`src/rtl/if_id_stage.sv`:
```
// Instruction-fetch stage: PC register, IROM addressing and the IF/ID pipeline register.
// Per-edge action priority is REDIR > STALL_D > STALL_J > RUN; stall/redirect counters saturate.
module if_id_stage #(
  parameter logic [31:0] RESET_PC = 32'h0000_0000,
  parameter logic [31:0] NOP_INST = 32'h0000_0013,
  parameter int unsigned CNT_W    = 16
) (
  input  logic             clk,
  input  logic             rst,
  input  logic             stall_jump,
  input  logic             stall_data,
  input  logic             redirect_valid,
  input  logic [31:0]      redirect_pc,
  input  logic [31:0]      irom_inst,
  output logic [31:0]      irom_addr,
  output logic [31:0]      id_pc,
  output logic [31:0]      id_pc4,
  output logic [31:0]      id_inst,
  output logic             id_valid,
  output logic [1:0]       fetch_state,
  output logic [CNT_W-1:0] stall_cnt,
  output logic [CNT_W-1:0] redir_cnt
);

  localparam logic [1:0] ST_RUN     = 2'd0;
  localparam logic [1:0] ST_STALL_J = 2'd1;
  localparam logic [1:0] ST_STALL_D = 2'd2;
  localparam logic [1:0] ST_REDIR   = 2'd3;

  logic [31:0]      pc_q, pc_d;
  logic [31:0]      id_pc_q, id_pc_d;
  logic [31:0]      id_pc4_q, id_pc4_d;
  logic [31:0]      id_inst_q, id_inst_d;
  logic             id_valid_q, id_valid_d;
  logic [1:0]       state_q, state_d;
  logic [CNT_W-1:0] stall_cnt_q, stall_cnt_d;
  logic [CNT_W-1:0] redir_cnt_q, redir_cnt_d;

  // Next-state: choose this edge's action, then apply its PC / IF-ID / counter effects.
  always_comb begin
    state_d     = ST_RUN;
    pc_d        = pc_q;
    id_pc_d     = id_pc_q;
    id_pc4_d    = id_pc4_q;
    id_inst_d   = id_inst_q;
    id_valid_d  = id_valid_q;
    stall_cnt_d = stall_cnt_q;
    redir_cnt_d = redir_cnt_q;

    if (redirect_valid) begin
      state_d    = ST_REDIR;
      pc_d       = {redirect_pc[31:2], 2'b00};
      id_inst_d  = NOP_INST;
      id_valid_d = 1'b0;
      if (redir_cnt_q != {CNT_W{1'b1}}) redir_cnt_d = redir_cnt_q + CNT_W'(1);
    end else if (stall_data) begin
      state_d = ST_STALL_D;
      if (stall_cnt_q != {CNT_W{1'b1}}) stall_cnt_d = stall_cnt_q + CNT_W'(1);
    end else if (stall_jump) begin
      state_d    = ST_STALL_J;
      id_inst_d  = NOP_INST;
      id_valid_d = 1'b0;
      if (stall_cnt_q != {CNT_W{1'b1}}) stall_cnt_d = stall_cnt_q + CNT_W'(1);
    end else begin
      state_d    = ST_RUN;
      pc_d       = pc_q + 32'd4;
      id_pc_d    = pc_q;
      id_pc4_d   = pc_q + 32'd4;
      id_inst_d  = irom_inst;
      id_valid_d = 1'b1;
    end
  end

  always_ff @(posedge clk or posedge rst) begin
    if (rst) begin
      pc_q        <= RESET_PC;
      id_pc_q     <= 32'd0;
      id_pc4_q    <= 32'd0;
      id_inst_q   <= NOP_INST;
      id_valid_q  <= 1'b0;
      state_q     <= ST_RUN;
      stall_cnt_q <= '0;
      redir_cnt_q <= '0;
    end else begin
      pc_q        <= pc_d;
      id_pc_q     <= id_pc_d;
      id_pc4_q    <= id_pc4_d;
      id_inst_q   <= id_inst_d;
      id_valid_q  <= id_valid_d;
      state_q     <= state_d;
      stall_cnt_q <= stall_cnt_d;
      redir_cnt_q <= redir_cnt_d;
    end
  end

  assign irom_addr   = pc_q;
  assign id_pc       = id_pc_q;
  assign id_pc4      = id_pc4_q;
  assign id_inst     = id_inst_q;
  assign id_valid    = id_valid_q;
  assign fetch_state = state_q;
  assign stall_cnt   = stall_cnt_q;
  assign redir_cnt   = redir_cnt_q;

endmodule

```
`config.mk`:
```
export PLATFORM = ihp-sg13g2
export DESIGN_NAME = if_id_stage
export DESIGN_NICKNAME = d
export VERILOG_FILES = /design/src/rtl/if_id_stage.sv
export SDC_FILE = /design/constraint.sdc
export NUM_CORES = 1
export LEC_CHECK = 0
export ABC_CLOCK_PERIOD_IN_PS = 3640
export CAP_MARGIN = 0
export CELL_PAD_IN_SITES_DETAIL_PLACEMENT = 0
export CELL_PAD_IN_SITES_GLOBAL_PLACEMENT = 1
export CORE_UTILIZATION = 44
export CTS_CLUSTER_SIZE = 5
export DETAILED_ROUTE_END_ITERATION = 12
export DONT_BUFFER_PORTS = 1
export GPL_TIMING_DRIVEN = 0
export MAX_ROUTING_LAYER = Metal4
export PLACE_DENSITY_LB_ADDON = 0.1
export SYNTH_ARGS = -nofsm -noshare
export SYNTH_HDL_FRONTEND = slang
export SYNTH_SLANG_ARGS = --single-unit
```
`constraint.sdc`:
```
create_clock -name clk -period 3.64 [get_ports clk]
set_clock_uncertainty 0.05 [all_clocks]
set_input_delay 0.728 -clock clk [delete_from_list [all_inputs] [get_ports clk]]
set_output_delay 0.728 -clock clk [all_outputs]
set_load 0.005 [all_outputs]
```
`ihp-sg13g2_excerpts/config.mk`:
```
# Some lines of ihp-sg13g2/config.mk
# A value set with ?= is a default, which the design's own settings replace.
export DONT_USE_CELLS += \
sg13g2_lgcp_1 \
sg13g2_sighold \
sg13g2_slgcp_1 \
sg13g2_dfrbp_2
export CORE_MARGIN ?= 17.5
export PLACE_DENSITY ?= 0.65
export MIN_ROUTING_LAYER    ?= Metal2
export MAX_ROUTING_LAYER    ?= Metal5
```
`ihp-sg13g2_excerpts/tech.lef`:
```
# Some lines of ihp-sg13g2/lef/sg13g2_tech.lef
LAYER Metal1
  TYPE ROUTING ;
  DIRECTION HORIZONTAL ;
  PITCH 0.42 ;
  WIDTH 0.16 ;
END Metal1
LAYER Metal2
  TYPE ROUTING ;
  DIRECTION VERTICAL ;
  PITCH 0.48 ;
  WIDTH 0.20 ;
END Metal2
LAYER Metal3
  TYPE ROUTING ;
  DIRECTION HORIZONTAL ;
  PITCH 0.42 ;
  WIDTH 0.20 ;
END Metal3
LAYER Metal4
  TYPE ROUTING ;
  DIRECTION VERTICAL ;
  PITCH 0.48 ;
  WIDTH 0.20 ;
END Metal4
LAYER Metal5
  TYPE ROUTING ;
  DIRECTION HORIZONTAL ;
  PITCH 0.42 ;
  WIDTH 0.20 ;
END Metal5
# Some lines of ihp-sg13g2/lef/sg13g2_stdcell.lef
SITE CoreSite
  CLASS CORE ;
  SIZE 0.48 BY 3.78 ;
END CoreSite
```
`ihp-sg13g2_excerpts/setRC.tcl`:
```
# Some lines of ihp-sg13g2/setRC.tcl
# Resistance in kohm and capacitance in pF, per um of wire. Final timing uses extracted values instead.
set_layer_rc -layer Metal2 -resistance 2.53519E-03 -capacitance 1.69121E-04
set_layer_rc -layer Metal3 -resistance 1.54329E-03 -capacitance 1.82832E-04
set_layer_rc -layer Metal4 -resistance 6.31424E-04 -capacitance 1.66454E-04
set_layer_rc -layer Metal5 -resistance 6.84051E-04 -capacitance 8.57431E-05
set_wire_rc -signal -resistance 2.07259E-03 -capacitance 1.73072E-04
set_wire_rc -clock -resistance 2.48603E-03 -capacitance 1.44812E-04
```
`ihp-sg13g2_excerpts/cells.lib`:
```
/* Excerpt of the cell library that the flow read, with its values unchanged. Cells: for some kinds
   of gate, the type with the most instances after synthesis (run 1). It also covers part of the
   worst setup path after layout (run 1). Some of that path's arcs have their delay table, in full.
   Of an arc's conditions, only those that set its delay on the path are kept. The other tables are
   samples, cut to their first index points. Everything else is left out. */
/* ihp-sg13g2/lib/sg13g2_stdcell_typ_1p20V_25C.lib */
library (sg13g2_stdcell_typ_1p20V_25C) {
  delay_model : table_lookup;
  capacitive_load_unit (1,pf);
  leakage_power_unit : "1pW";
  time_unit : "1ns";
  voltage_unit : "1V";
  nom_temperature : 25;
  nom_voltage : 1.2;
  operating_conditions (sg13g2_stdcell_typ_1p20V_25C) {
    process : 1;
    temperature : 25;
    voltage : 1.2;
  }
  power_lut_template (POWER_7x7ds1) {
    variable_1 : input_transition_time;
    variable_2 : total_output_net_capacitance;
  }
  lu_table_template (TIMING_DELAY_7x7ds1) {
    variable_1 : input_net_transition;
    variable_2 : total_output_net_capacitance;
  }
  power_lut_template (passive_POWER_7x1ds1) {
    variable_1 : input_transition_time;
  }
  cell (sg13g2_a22oi_1) {
    area : 10.8486;
    pin (Y) {
      direction : "output";
      function : "!((A1*A2)+(B1*B2))";
      max_capacitance : 0.3;
      timing () {
        related_pin : "A2";
        timing_sense : negative_unate;
        timing_type : combinational;
        when : "(A1 * B1)";
        cell_fall (TIMING_DELAY_7x7ds1) {
          index_1 ("0.0186, 0.0966, 0.174, 0.3294, 0.6408, 1.263, 2.5074");
          index_2 ("0.001, 0.0234, 0.039, 0.0648, 0.108, 0.18, 0.3");
          values ( \
            "0.0483823, 0.143352, 0.207556, 0.313234, 0.489833, 0.783476, 1.27286", \
            "0.0785711, 0.180684, 0.24529, 0.35105, 0.527692, 0.821877, 1.31111", \
            "0.0991092, 0.213344, 0.280313, 0.387183, 0.563914, 0.857796, 1.34772", \
            "0.128457, 0.267354, 0.341973, 0.455268, 0.635353, 0.929886, 1.41931", \
            "0.169431, 0.35269, 0.443231, 0.572798, 0.768603, 1.07312, 1.56514", \
            "0.22376, 0.479604, 0.596449, 0.759849, 0.99071, 1.33081, 1.84813", \
            "0.296955, 0.653392, 0.818748, 1.03711, 1.3335, 1.7479, 2.33821" \
          );
        }
      }
    }
    pin (A1) {
      direction : "input";
      capacitance : 0.00310361;
      rise_capacitance : 0.00308057;
      fall_capacitance : 0.00312665;
    }
    pin (A2) {
      direction : "input";
      capacitance : 0.00309569;
      rise_capacitance : 0.00314706;
      fall_capacitance : 0.00304433;
    }
    pin (B1) {
      direction : "input";
      capacitance : 0.00303787;
      rise_capacitance : 0.00317505;
      fall_capacitance : 0.0029007;
    }
    pin (B2) {
      direction : "input";
      capacitance : 0.00301539;
      rise_capacitance : 0.00307879;
      fall_capacitance : 0.002952;
    }
  }
  cell (sg13g2_buf_1) {
    area : 7.2576;
    pin (X) {
      direction : "output";
      function : "A";
      max_capacitance : 0.3;
      timing () {
        related_pin : "A";
        timing_sense : positive_unate;
        timing_type : combinational;
        cell_fall (TIMING_DELAY_7x7ds1) {
          index_1 ("0.0186, 0.0966, 0.174, 0.3294, 0.6408, 1.263, 2.5074");
          index_2 ("0.001, 0.0234, 0.039, 0.0648, 0.108, 0.18, 0.3");
          values ( \
            "0.0526983, 0.107891, 0.142774, 0.200168, 0.296146, 0.455843, 0.722237", \
            "0.0854813, 0.142136, 0.177085, 0.234525, 0.330515, 0.491617, 0.756459", \
            "0.105421, 0.163464, 0.198522, 0.256115, 0.352066, 0.511884, 0.778005", \
            "0.132725, 0.194589, 0.229552, 0.287209, 0.383192, 0.54323, 0.809102", \
            "0.16867, 0.237272, 0.27227, 0.32979, 0.425438, 0.585066, 0.851331", \
            "0.212305, 0.292907, 0.329177, 0.387075, 0.482603, 0.641712, 0.908017", \
            "0.262584, 0.362418, 0.402889, 0.463657, 0.559591, 0.719389, 0.985341" \
          );
        }
      }
    }
    pin (A) {
      direction : "input";
      capacitance : 0.00226339;
      rise_capacitance : 0.00229273;
      fall_capacitance : 0.00223405;
    }
  }
  cell (sg13g2_dfrbpq_1) {
    area : 48.9888;
    cell_leakage_power : 510.516;
    pin (Q) {
      direction : "output";
      function : "IQ";
      max_capacitance : 0.3;
    }
    pin (CLK) {
      direction : "input";
      capacitance : 0.00276968;
      rise_capacitance : 0.00296935;
      fall_capacitance : 0.00253673;
      internal_power () {
        rise_power (passive_POWER_7x1ds1) {
          index_1 ("0.0186, 0.0966");
          values ( \
            "0.0110468, 0.0106605" \
          );
        }
      }
    }
    pin (D) {
      direction : "input";
      capacitance : 0.00141962;
      rise_capacitance : 0.00140953;
      fall_capacitance : 0.00142972;
    }
    pin (RESET_B) {
      direction : "input";
      capacitance : 0.00508666;
      rise_capacitance : 0.00509659;
      fall_capacitance : 0.00507838;
    }
    ff (IQ,IQN) {
      clear : "RESET_B'";
      clocked_on : "CLK";
      next_state : "D";
    }
  }
  cell (sg13g2_nand2_1) {
    area : 7.2576;
    cell_leakage_power : 81.2456;
    pin (Y) {
      direction : "output";
      function : "!(A*B)";
      max_capacitance : 0.3;
      internal_power () {
        related_pin : "B";
        rise_power (POWER_7x7ds1) {
          index_1 ("0.0186, 0.0966");
          index_2 ("0.001, 0.0234");
          values ( \
            "0.00191815, 0.00206323", \
            "0.00176814, 0.00192937" \
          );
        }
      }
    }
    pin (A) {
      direction : "input";
      capacitance : 0.00288593;
      rise_capacitance : 0.00292764;
      fall_capacitance : 0.00284422;
    }
    pin (B) {
      direction : "input";
      capacitance : 0.00297812;
      rise_capacitance : 0.00309603;
      fall_capacitance : 0.0028602;
    }
  }
  cell (sg13g2_o21ai_1) {
    area : 9.072;
    cell_leakage_power : 126.64;
    pin (Y) {
      direction : "output";
      function : "!((A1+A2)*B1)";
      max_capacitance : 0.3;
    }
    pin (A1) {
      direction : "input";
      capacitance : 0.00337155;
      rise_capacitance : 0.00346418;
      fall_capacitance : 0.00327892;
    }
    pin (A2) {
      direction : "input";
      capacitance : 0.0033406;
      rise_capacitance : 0.00352754;
      fall_capacitance : 0.00315366;
    }
    pin (B1) {
      direction : "input";
      capacitance : 0.00320963;
      rise_capacitance : 0.00329962;
      fall_capacitance : 0.00311964;
    }
  }
  cell (sg13g2_or2_1) {
    area : 9.072;
    pin (X) {
      direction : "output";
      function : "(A+B)";
      max_capacitance : 0.3;
      timing () {
        related_pin : "A";
        timing_sense : positive_unate;
        timing_type : combinational;
        cell_fall (TIMING_DELAY_7x7ds1) {
          index_1 ("0.0186, 0.0966, 0.174, 0.3294, 0.6408, 1.263, 2.5074");
          index_2 ("0.001, 0.0234, 0.039, 0.0648, 0.108, 0.18, 0.3");
          values ( \
            "0.0927283, 0.157376, 0.193404, 0.251186, 0.347438, 0.507274, 0.773598", \
            "0.122088, 0.187558, 0.223618, 0.281505, 0.377676, 0.537585, 0.803749", \
            "0.142595, 0.209748, 0.246085, 0.304107, 0.400403, 0.56034, 0.826462", \
            "0.172335, 0.242905, 0.279786, 0.338107, 0.434607, 0.594686, 0.861024", \
            "0.213307, 0.291009, 0.328787, 0.387454, 0.484162, 0.64445, 0.910705", \
            "0.26711, 0.357022, 0.396859, 0.456482, 0.553222, 0.713341, 0.979829", \
            "0.336375, 0.446058, 0.490839, 0.553883, 0.653295, 0.813734, 1.08136" \
          );
        }
      }
    }
    pin (A) {
      direction : "input";
      capacitance : 0.00246875;
      rise_capacitance : 0.0024593;
      fall_capacitance : 0.00247819;
    }
    pin (B) {
      direction : "input";
      capacitance : 0.00229712;
      rise_capacitance : 0.00234896;
      fall_capacitance : 0.00224527;
    }
  }
}
```
==> Word-level counts from Yosys, hierarchy flattened <==
Cells that the tools add are included.
{ "word_totals": {"regBits": 163, "input_bits": 69, "out_inout_bits": 163, "elab_cells": 38} }
{ "classes": {"add_sub_neg": 3, "n_eq_ne": 4, "mux": 15, "n_bitwise": 3, "reduce_logical": 5} }
{ "ops": {"columns": ["op", "count"], "rows": [
  ["32-bit 2-to-1 mux", 6],
  ["16-bit 2-to-1 mux", 3],
  ["16-bit by 1-bit adder with 16-bit output (second input constant)", 2],
  ["32-bit by 3-bit adder with 32-bit output (second input constant)", 1],
  ["16-bit inequality test (second input constant)", 2],
  ["2-bit AND reduction", 3],
  ["1-bit 2-to-1 mux", 4],
  ["2-bit 2-to-1 mux", 2],
  ["2-bit by 1-bit inequality test with 1-bit output (second input constant)", 2],
  ["1-bit inverter", 3],
  ["3-bit AND reduction", 1],
  ["2-bit nonzero test", 1]
]} }

==> Longest topological paths before layout <==
Gate-level depths: netlist (run 1).
{ "depth": {"word_depth": 4, "mapped_depth": 8, "ltp_nobuf": 5} }

==> Worst setup path before layout (run 1) <==
Ideal clock, no wire load.
{ "synth_path": {"path_type": "input to register", "from": "input redirect_valid", "to": "register stall_cnt_q[11] (netlist: stall_cnt[11])", "setup_ns": 0.123, "arrival_ns": 1.699, "path_slack_ns": 1.767, "path_stages": 7, "n_path_buf": 2, "path_cell_list": "buf_1 -> nand2b_1 -> nor4_1 -> nor2b_1 -> buf_1 -> and4_1 -> xor2_1"} }
{ "synth_via": {"elab_chain_len": 2} }
{ "synth_rtl": {"columns": ["item", "line", "rtl"], "rows": [
  ["start: declaration", "12", "input logic redirect_valid,"],
  ["1-bit inverter (no source line)", null, null],
  ["2-bit AND reduction (no source line)", null, null],
  ["end signal: assignment", "91", "stall_cnt_q <= stall_cnt_d;"],
  ["end: declaration", "36", "logic [CNT_W-1:0] stall_cnt_q, stall_cnt_d;"]
]} }
No other way between the ends.
A chain may end at the register's enable or synchronous reset.

==> Worst setup path in the final report (run 1) <==
{ "layout_path": {"from": "input stall_jump", "to": "register id_inst_q[2] (netlist: id_inst[2])"} }
{ "layout_via": {"elab_chain_len": 3} }
{ "layout_rtl": {"columns": ["item", "line", "rtl"], "rows": [
  ["start: declaration", "10", "input logic stall_jump,"],
  ["32-bit 2-to-1 mux", "59", "end else if (stall_jump) begin"],
  ["32-bit 2-to-1 mux", "56", "end else if (stall_data) begin"],
  ["32-bit 2-to-1 mux", "50", "if (redirect_valid) begin"],
  ["end signal: assignment", "88", "id_inst_q <= id_inst_d;"],
  ["end: declaration", "33", "logic [31:0] id_inst_q, id_inst_d;"]
]} }
No other way between the ends. The select of a mux whose other input is x is not followed.

==> Cells and area after synthesis (run 1), for the excerpt's cell types <==
{ "synth_cell_usage": {"columns": ["cell", "count", "total_area_um2"], "rows": [
  ["dfrbpq_1", 157, 7691.2],
  ["nand2_1", 96, 696.7],
  ["o21ai_1", 64, 580.6],
  ["buf_1", 47, 341.1],
  ["a22oi_1", 29, 314.6],
  ["or2_1", 1, 9.1],
  ["types not in the excerpt (23)", 289, 3327.6],
  ["total", 683, 12961.0]
]} }

==> Cell delays on the worst setup path of the routed design (run 1) <==
Loads are pin plus wire capacitance. Wire resistance can move a delay away from a plain table lookup.
{ "layout_path_start": {"path_type": "input to register", "port_arrival_ns": 0.7280} }
{ "layout_arcs": {"columns": ["cell", "arc", "edges", "input_wire_delay_ns", "input_transition_ns", "fanout", "load_pF", "arc_delay_ns"], "rows": [
  ["or2_1", "A to X", "fall to fall", 0.0003, 0.0005, 1, 0.0032, 0.0923],
  ["buf_1", "A to X", "fall to fall", 0.0000, 0.0278, 8, 0.0604, 0.1936],
  ["nor2_1", "B to Y", "fall to rise", 0.0008, 0.1908, 4, 0.0261, 0.2588],
  ["buf_1", "A to X", "rise to rise", 0.0004, 0.2401, 3, 0.0272, 0.1949],
  ["buf_1", "A to X", "rise to rise", 0.0004, 0.1182, 8, 0.0717, 0.2890],
  ["buf_1", "A to X", "rise to rise", 0.0018, 0.2952, 3, 0.0134, 0.1648],
  ["buf_1", "A to X", "rise to rise", 0.0001, 0.0685, 8, 0.0376, 0.1765],
  ["a22oi_1", "A2 to Y", "rise to fall", 0.0002, 0.1587, 1, 0.0040, 0.1102],
  ["inv_1", "A to Y", "fall to rise", 0.0000, 0.0666, 1, 0.0051, 0.0468]
]} }
{ "layout_capture": {"arrival_ns": 2.2588, "required_ns": 3.8380, "path_slack_ns": 1.5792} }

==> flow_metrics.tcl, run 1 <==
set metrics [dict create \
    fin_area_um2 14900 \
    synth_seq_cells 157 \
    drv_fanout 1 \
    maxCapViolCount 0 \
    nFillCells 1614 \
    crit_fanout 8 \
    synth_largest_area_cell "dfrbpq_1" \
    final_nets 865 \
    grt_max_degree 17 \
    synthDistinctLibCells 29 \
    status "finished with violations" \
    routabilityCongestion 0.669 \
    grt_usage 0.130 \
    cp-end-kind "flip-flop" \
    cts_max_level 5 \
    postRouteAntennaNets 0 \
    grt_antenna_before_repair 0 \
    fin_hold_ws_ns 0.248 \
    taps 0 \
    synth_top_area_share 0.593 \
    violations "max-fanout violations" \
    die_area_um2 42700 \
    synth-compound-area-share 0.0793 \
    fin_crit_sh 0.566 \
    clk_latency_ns 0.37 \
    synth_comb_area_leader "simple AND/OR/NAND/NOR gates" \
    core_um2 29100 \
    synthMuxAreaShare 0.0434 \
    drive_gt1_frac 0.0790 \
    multi_input_comb_area_um2 4570 \
    ir_drop_mv 4.49 \
    slew-limit-headroom 0.810 \
    crit_required_ns 3.84 \
    port_buffers 0 \
    place_inst 745 \
    drc 0 \
    synthXorXnorAreaFrac 0.0885 \
    area_delta_synth_final_pct 15.2 \
    worstMarginPinSlew_ns 0.476 \
    power_density_nw_per_um2 333 \
    final_cells 797 \
    grt_pass1_vias 5641 \
    vias_per_cell 6.58 \
    diodes 0 \
    cts_buffers 49 \
    cts_tree "done" \
    finalHoldViolCount 0 \
    cts.clk_slew.worst_paths_ns 0.02 \
    setup_tns_ns 0 \
    startpoint_type "input port" \
    ys_warn_count 1 \
    critical_path_class "input port to flip-flop" \
    synthCells 683 \
    die_y_um 207 \
    maxSlewViolCount 0 \
    grt_pass1_wl_um 44400 \
    drt_wl_total_um 30100 \
    totalPowerFinal_mw 4.97 \
    ys_top_cells_by_area "dfrbpq_1 (59%), xor2_1 (5.5%), nand2_1 (5.4%)" \
    cts_sinks 157 \
    arrival_ns 2.26 \
    initial_core_util 0.445 \
    row_count 45 \
    cts_hold_buffers 0 \
    cts_buffer_depth 3 \
    firstDrtPassIters 4 \
    yosys.area_share.simple 0.142 \
    synth-seq-area-share 0.593 \
    root_buffer "buf_8" \
    rsz0062_at_grt "no" \
    io_pins 232 \
    seq_area_um2 7690 \
    hpwl_um 23900 \
    synth.cell_area_um2 13000 \
    via_count 5242 \
    die_w_um 207 \
    place_area_um2 13400 \
    globalRouteOverflowTotal 0 \
    setup_violations 0 \
    cts_resized 0 \
    hp-class "flip-flop to flip-flop" \
    post-route-min-period_ns 2.06 \
    initialDrtViolationCount 279 \
    wl_per_cell_um 37.8 \
    p_leak_nw 981 \
    postSynthAreaPerCell_um2 19.0 \
    max_freq_ghz 0.485 \
    postCtsSetupRepairBufs 0 \
]
## synthesized netlist by cell type, drive strengths merged
| library cell | n |
|---|---|
| buf | 57 |
| xor2 | 49 |
| mux2 | 31 |
| o21ai | 64 |
| and2 | 7 |
| inv | 40 |
| tielo | 1 |
| nand3 | 33 |
| nand4 | 23 |
| nor3 | 8 |
| nor4 | 8 |
| a22oi | 29 |
| nor2b | 2 |
| or2 | 1 |
| nand2 | 96 |
| nand2b | 4 |
| nor2 | 21 |
| dfrbpq | 157 |
| and3 | 5 |
| a21oi | 9 |
| and4 | 3 |
| a21o | 4 |
| xnor2 | 30 |
| or4 | 1 |
## path summary, 6_finish.rpt
check | to | depth (start not counted) | slack, ns | startpoint
max | id_inst[2] | 9 | 1.58 | stall_jump
min | id_inst[0] | 2 | 0.25 | id_inst[0]
max reg2reg | id_pc4[24] | 10 | 1.58 | irom_addr[2]
min reg2reg | id_inst[0] | 2 | 0.25 | id_inst[0]
max in group asynchronous | id_pc[30] | 5 | 2.19 | rst
min in group asynchronous | id_pc[4] | 2 | 0.62 | rst
## registers in the layout, indices dropped and copies added (netlist names)
register / cells
fetch_state: 2
id_inst: 32
id_pc: 30
id_pc4: 30
id_valid: 1
irom_addr: 30
redir_cnt: 16
stall_cnt: 16
## metal layers
layer	wire, um	up-vias	GRT usage
Metal2	15500	2515	0.222
Metal4	490	0	0
Metal3	14100	74	0.159
Metal1	-	2653	-
Metal5	0	-	-
## where the power goes
| part | internal, mW | switching, mW | total, mW |
|---|---|---|---|
| registers | 2.63 | 0.173 | 2.80 |
| logic | 0.132 | 0.154 | 0.286 |
| clock network | 1.30 | 0.571 | 1.88 |
## layout by cell type (no fill, tap or decap), drive strengths merged, types with 2 or more instances in the layout
| master | count |
|---|---|
| a21o | 4 |
| nand2 | 96 |
| and4 | 3 |
| xnor2 | 30 |
| inv | 43 |
| mux2 | 31 |
| a21oi | 9 |
| buf | 163 |
| nor2b | 2 |
| nor2 | 21 |
| nor4 | 8 |
| and2 | 7 |
| nand4 | 23 |
| o21ai | 64 |
| a22oi | 29 |
| nand2b | 4 |
| xor2 | 49 |
| dfrbpq | 157 |
| nand3 | 33 |
| nor3 | 8 |
| tielo | 6 |
| and3 | 5 |
## critical path, cell delays in order
cell,delay (ns)
or2_1,0.09
buf_1,0.19
nor2_1,0.26
buf_1,0.19
buf_1,0.29
buf_1,0.16
buf_1,0.18
a22oi_1,0.11
inv_1,0.05
## per-stage QoR
step,setup WS [ns],util
finish,1.58,0.512
detailed placement,1.11,0.460
global placement,0.758,0.446
CTS,1.51,0.512
global route,1.34,0.512
floorplan,1.29,-
## area by class of cell
class / instances / share of cell area
Timing Repair Buffer: 57 / 0.0277
Tie cell: 6 / 0.00292
Sequential cell: 157 / 0.515
Buffer: 57 / 0.0316
Clock inverter: 3 / 0.00109
Multi-Input combinational cell: 428 / 0.306
Clock buffer: 49 / 0.101
Inverter: 40 / 0.0147
## cell families (layout without fill, tap and decap cells)
group	Yosys count	count (layout)
other	1	6
buffers and inverters	97	206
xor gates and xnor gates	79	79
muxes	31	31
DFF	157	157
and+or+nand+nor	212	212
AOI/OAI and AO/OA	106	106
Power figures use the tool's default switching activity.
==> run 2, diff against run 1 <==
ABC_CLOCK_PERIOD_IN_PS = 1800   (was 3640)
clock period = 1.8 ns   (was 3.64 ns; I/O delays follow)
==> run 2 against run 1 <==
Utilization grew 0.34 points. Sequential power rose by 100%. Critical endpoint is now id_pc4[24]. Global-route usage about the same. The flow still finishes with violations (max-fanout violations). Clock-buffer cell count is the same. Clock power rose by 100%.
==> flow_metrics.tcl, run 2 (same netlist as run 1, synthesis figures left out) <==
set metrics [dict create \
    critical_path_class "flip-flop to flip-flop" \
    die_y_um 207 \
    grt_usage 0.130 \
    setup_violations 0 \
    critPathTopFamily "buffers and inverters" \
    clk_latency_ns 0.37 \
    post-route-min-period_ns 1.68 \
    r2r_start "irom_addr[2]" \
    root_buffer "buf_8" \
    area_delta_synth_final_pct 16.0 \
    finalHoldViolCount 0 \
    cts_tree "done" \
    cts_buffers 49 \
    drv_fanout 1 \
    cts_sinks 157 \
    final_common_cell "dfrbpq_1" \
    initialDrtViolationCount 236 \
    rsz0062_at_grt "no" \
    grt_max_degree 17 \
    fin_crit_sh 0.933 \
    totalPowerFinal_mw 10.0 \
    firstDrtPassIters 4 \
    grt_antenna_before_repair 0 \
    crit_fanout 8 \
    arrival_ns 1.86 \
    power_density_nw_per_um2 668 \
    hold_end "id_inst[0]" \
    initial_core_util 0.445 \
    min_from "irom_inst[0]" \
    reg2regPathDepth 11 \
    slew-limit-headroom 0.808 \
    ir_drop_mv 8.29 \
    wl_per_cell_um 37.5 \
    startpoint_type "flip-flop" \
    diodes 0 \
    violations "max-fanout violations" \
    final_nets 872 \
    drc 0 \
    r2r_end "id_pc4[24]" \
    drt_wl_total_um 30100 \
    gr-usage-metal3 0.156 \
    hpwl_um 23900 \
    largest_reg_flops 32 \
    worstMarginPinSlew_ns 0.481 \
    hp-class "input port to flip-flop" \
    core_um2 29100 \
    metal4_usage 0.000937 \
    cp_num_buf_inv 6 \
    r2r_setup_slack_ns 0.12 \
    port_buffers 0 \
    cpPeakStageDelay_ns 0.21 \
    top_usage_layer "Metal2" \
    grtUsagemetal2 0.227 \
    slowest_stage "dfrbpq_1" \
    cp_common_cell "buf_2" \
    cp.depth 11 \
    status "finished with violations" \
    maxCapViolCount 0 \
    place_area_um2 13400 \
    via_count 5190 \
    nFillCells 1601 \
    fin_area_um2 15000 \
    routabilityCongestion 0.691 \
    postRouteAntennaNets 0 \
    row_count 45 \
    cp-end-kind "flip-flop" \
    max_freq_ghz 0.595 \
    die_w_um 207 \
    io_pins 232 \
    taps 0 \
    path_cells "buf_2 > nand3_1 > buf_2 > buf_2 > nor4_2 > buf_2 > buf_8 > buf_2 > nand3_1 > xor2_1 > o21ai_1" \
    globalRouteOverflowTotal 0 \
    cts_buffer_depth 3 \
    p_leak_nw 979 \
    maxSlewViolCount 0 \
    vias_per_cell 6.46 \
    crit_required_ns 1.98 \
    layout_common_cells "dfrbpq_1 (157), buf_1 (105), nand2_1 (96)" \
    cts_max_level 5 \
    grt_pass1_vias 5531 \
    grt_pass1_wl_um 44200 \
    drive_gt1_frac 0.0858 \
    holdPathStages 1 \
    die_area_um2 42700 \
    cts.clk_slew.worst_paths_ns 0.03 \
]
run 2: area by class of cell:
type,count,area (um2),share of cell area
Buffer,57,472,0.0314
Clock buffer,49,1500,0.100
Clock inverter,3,16.3,0.00109
Inverter,40,223,0.0148
Multi-Input combinational cell,428,4590,0.305
Sequential cell,157,7690,0.512
Tie cell,6,43.5,0.00290
Timing Repair Buffer,64,495,0.0329
run 2: worst max path at each step:
stage	slack [ns]	to	startpoint
2_1_floorplan	0.30	stall_cnt[11]	redirect_valid
3_3_place_gp	-0.13	id_inst[5]	stall_jump
3_5_place_dp	-0.38	id_pc4[2]	stall_jump
4_1_cts	0.01	id_inst[3]	stall_jump
5_1_grt	0.01	id_pc4[24]	irom_addr[2]
6_report	0.12	id_pc4[24]	irom_addr[2]
run 2: metal layers:
metal / vias up / wire length [um]
Metal3: 37 / 14000
Metal2: 2497 / 15800
Metal5: - / 0
Metal4: 0 / 300
Metal1: 2656 / -
run 2: worst reg2reg max path, delay by kind of cell, from the launching register on:
| kind | cells | stage delay (ns) |
|---|---|---|
| xor+xnor | 1 | 0.13 |
| flops | 1 | 0.21 |
| simple gates | 3 | 0.35 |
| compound gates | 1 | 0.11 |
| buf+inv | 6 | 0.70 |
run 2: repair_timing:
item,in CTS,in global routing
setup buffers,1,4
resized for setup,2,2
endpoints found under the setup margin,15,18
hold endpoints to repair,1,1
pin swaps,1,1
hold buffers,1,1
run 2: metrics by stage:
stage | util | setup slack (ns) | cells | setup TNS, ns | hold slack, ns
floorplan | - | 0.295 | 688 | 0 | 0.213
global placement | 0.446 | -0.130 | 688 | -1.57 | 0.227
detailed placement | 0.460 | -0.375 | 745 | -9.70 | 0.229
CTS | 0.514 | 0.0112 | 799 | 0 | 0.00762
global route | 0.516 | 0.00969 | 804 | 0 | 0.00972
finish | 0.516 | 0.121 | 804 | 0 | 0.0316
run 2: power breakdown:
| part | internal [mW] | total [mW] | switching [mW] |
|---|---|---|---|
| logic | 0.270 | 0.584 | 0.314 |
| clock network | 2.64 | 3.79 | 1.15 |
| registers | 5.32 | 5.67 | 0.344 |
| total | 8.23 | 10.0 | 1.81 |
==> run 3, diff against run 2 <==
ABC_AREA = 1   (was default)
CAP_MARGIN = 20   (was 0)
CORE_UTILIZATION = 43   (was 44)
SKIP_CTS_REPAIR_TIMING = 1   (was default)
==> run 3 against run 2 <==
The run ends with max-fanout violations, negative setup slack unresolved. Non-clock buffer count is 16 lower. Critical path depth is 1 higher. Clock power hardly changed. Design area is 2.8% lower. Largest power group unchanged. Register-to-register slack worse by 0.29 ns. Final cell count is 9.2% higher. Worst hold slack hardly changed. Sequential power is 1% higher. Combinational power is 3% higher. Sequential share of layout area is 1.5 points higher. Highest routed layer unchanged. Utilization is 0.26 points higher.
==> flow_metrics.tcl, run 3 <==
set metrics [dict create \
    status "finished with violations" \
    violations "max-fanout violations, negative setup slack" \
    fin_area_um2 14600 \
    synthCells 749 \
    place_inst 809 \
    largest_reg_flops 32 \
    setup_violations 16 \
    totalPowerFinal_mw 10.1 \
    root_buffer "buf_8" \
    cts_tree "done" \
    drv_fanout 1 \
    layout_common_cells "dfrbpq_1 (155), nand2_1 (130), inv_1 (125)" \
    initial_core_util 0.442 \
    hp-class "input port to flip-flop" \
    core_um2 28200 \
    grt_pass1_vias 5577 \
    ys_top_cells_by_area "dfrbpq_1 (62%), nand2_1 (7.8%), inv_1 (5.5%)" \
    max_freq_ghz 0.508 \
    nFillCells 1602 \
    die_w_um 205 \
    grt_max_degree 17 \
    crit_required_ns 2.00 \
    drt_wl_total_um 30500 \
    cts_buffers 49 \
    globalRouteOverflowTotal 0 \
    finalHoldViolCount 0 \
    synth_largest_area_cell "dfrbpq_1" \
    wl_per_cell_um 34.7 \
    firstDrtPassIters 4 \
    worstMarginPinSlew_ns 0.271 \
    clk_latency_ns 0.37 \
    taps 0 \
    place_area_um2 12900 \
    initialDrtViolationCount 208 \
    via_count 5376 \
    cpPeakStageDelay_ns 0.23 \
    critical_path_class "flip-flop to flip-flop" \
    postRouteAntennaNets 0 \
    maxCapViolCount 0 \
    fin_crit_sh 1.09 \
    synth_most_common_cell "dfrbpq_1" \
    vias_per_cell 6.12 \
    synthDistinctLibCells 28 \
    cts_max_level 5 \
    final_util 0.518 \
    die_area_um2 42100 \
    holdPathStages 1 \
    reg2regPathDepth 12 \
    slew-limit-headroom 0.892 \
    synth_common_cells "dfrbpq_1 (157), nand2_1 (134), inv_1 (125)" \
    wl_metal4_um 469 \
    ir_drop_mv 9.55 \
    p_leak_nw 933 \
    synth-seq-area-share 0.618 \
    startpoint_type "flip-flop" \
    cts_sinks 157 \
    setup_tns_ns -1.96 \
    power_density_nw_per_um2 693 \
    area_delta_synth_final_pct 17.3 \
    crit_fanout 7 \
    ys_warn_count 1 \
    routabilityCongestion 0.678 \
    row_count 44 \
    port_buffers 0 \
    diodes 0 \
    path_cells "nand3_1 > nor3_2 > nand4_1 > buf_4 > nor3_2 > nand4_1 > buf_4 > nor4_2 > nand2_1 > nand2_2 > nand2_2 > nand2_1" \
    grt_antenna_before_repair 0 \
    wl_metal2_um 15500 \
    io_pins 232 \
    drive_gt1_frac 0.0911 \
    grt_usage 0.133 \
    grt_pass1_wl_um 44200 \
    pre_cts_ws_ns -0.362 \
    final_common_cell "dfrbpq_1" \
    drc 0 \
    final_nets 946 \
    post-route-min-period_ns 1.97 \
    synth_seq_cells 157 \
    ys.flop_type "dfrbpq_1" \
    fin_hold_ws_ns 0.0312 \
    synth_top_area_share 0.618 \
    die_y_um 205 \
    cp-end-kind "flip-flop" \
    fin_ws_ns -0.167 \
    metal3_length_um 14600 \
    cts.clk_slew.worst_paths_ns 0.03 \
    maxSlewViolCount 0 \
    hpwl_um 24600 \
    postSynthAreaPerCell_um2 16.6 \
    slowest_stage "dfrbpq_2" \
    synth.cell_area_um2 12500 \
    arrival_ns 2.16 \
    final_cells 878 \
    cts_buffer_depth 3 \
    rsz0062_at_grt "yes" \
]
## run 3: cell count changes in the layout (fill, tap and decap cells not counted), sizes merged, moves of 9 or more
cell	previous run	this run
xor2	49	7
xnor2	30	13
nor2	21	54
nand3	33	54
o21ai	64	73
inv	43	129
nand4	23	8
nand2	96	136
a22oi	29	5
a21oi	9	42
buf	168	154
mux2	31	2
## run 3: routing by layer
metal / part of all wire / vias up / track usage
Metal1: - / 2766 / -
Metal2: 0.51 / 2542 / 0.228
Metal3: 0.48 / 68 / 0.162
Metal4: 0.015 / 0 / 0.000106
Metal5: 0 / - / -
## run 3: power breakdown
part           internal [mW]  total [mW]  switching, mW
Combinational          0.240       0.600          0.361
Sequential              5.35        5.73          0.371
Clock                   2.64        3.79           1.16
Total                   8.23        10.1           1.89
## run 3: final timing paths
check,slack (ns),endpoint,start
setup / recovery,-0.17,irom_addr[29],irom_addr[2]
hold / removal,0.03,id_inst[0],irom_inst[0]
setup reg to reg,-0.17,irom_addr[29],irom_addr[2]
hold reg to reg,0.25,id_inst[0],id_inst[0]
max in group asynchronous,0.58,irom_addr[7],rst
min in group asynchronous,0.42,id_pc[22],rst
## run 3: area by class of cell
type	count	area [um2]	share of cell area
Inverter	126	697	0.0477
Clock buffer	49	1500	0.103
Timing Repair Buffer	72	535	0.0366
Tie cell	6	43.5	0.00298
Buffer	33	254	0.0174
Clock inverter	3	16.3	0.00112
Multi-Input combinational cell	432	3860	0.265
Sequential cell	157	7690	0.527
## run 3: cell families (layout without fill, tap and decap cells)
family | Yosys count | in the layout | synth area share
XOR/XNOR | 20 | 20 | 0.0233
flip-flops | 157 | 157 | 0.618
buffers and inverters | 159 | 283 | 0.0756
multiplexers | 2 | 2 | 0.00306
AND/OR/NAND/NOR | 287 | 287 | 0.189
AO/OA/AOI/OAI | 123 | 123 | 0.0912
other | 1 | 6 | 0.000583
## run 3: critical path: cells and delay by family, from the launching register on
family / cells / cell delay, ns
buffers and inverters: 2 / 0.24
DFF: 1 / 0.23
and+or+nand+nor: 10 / 1.34
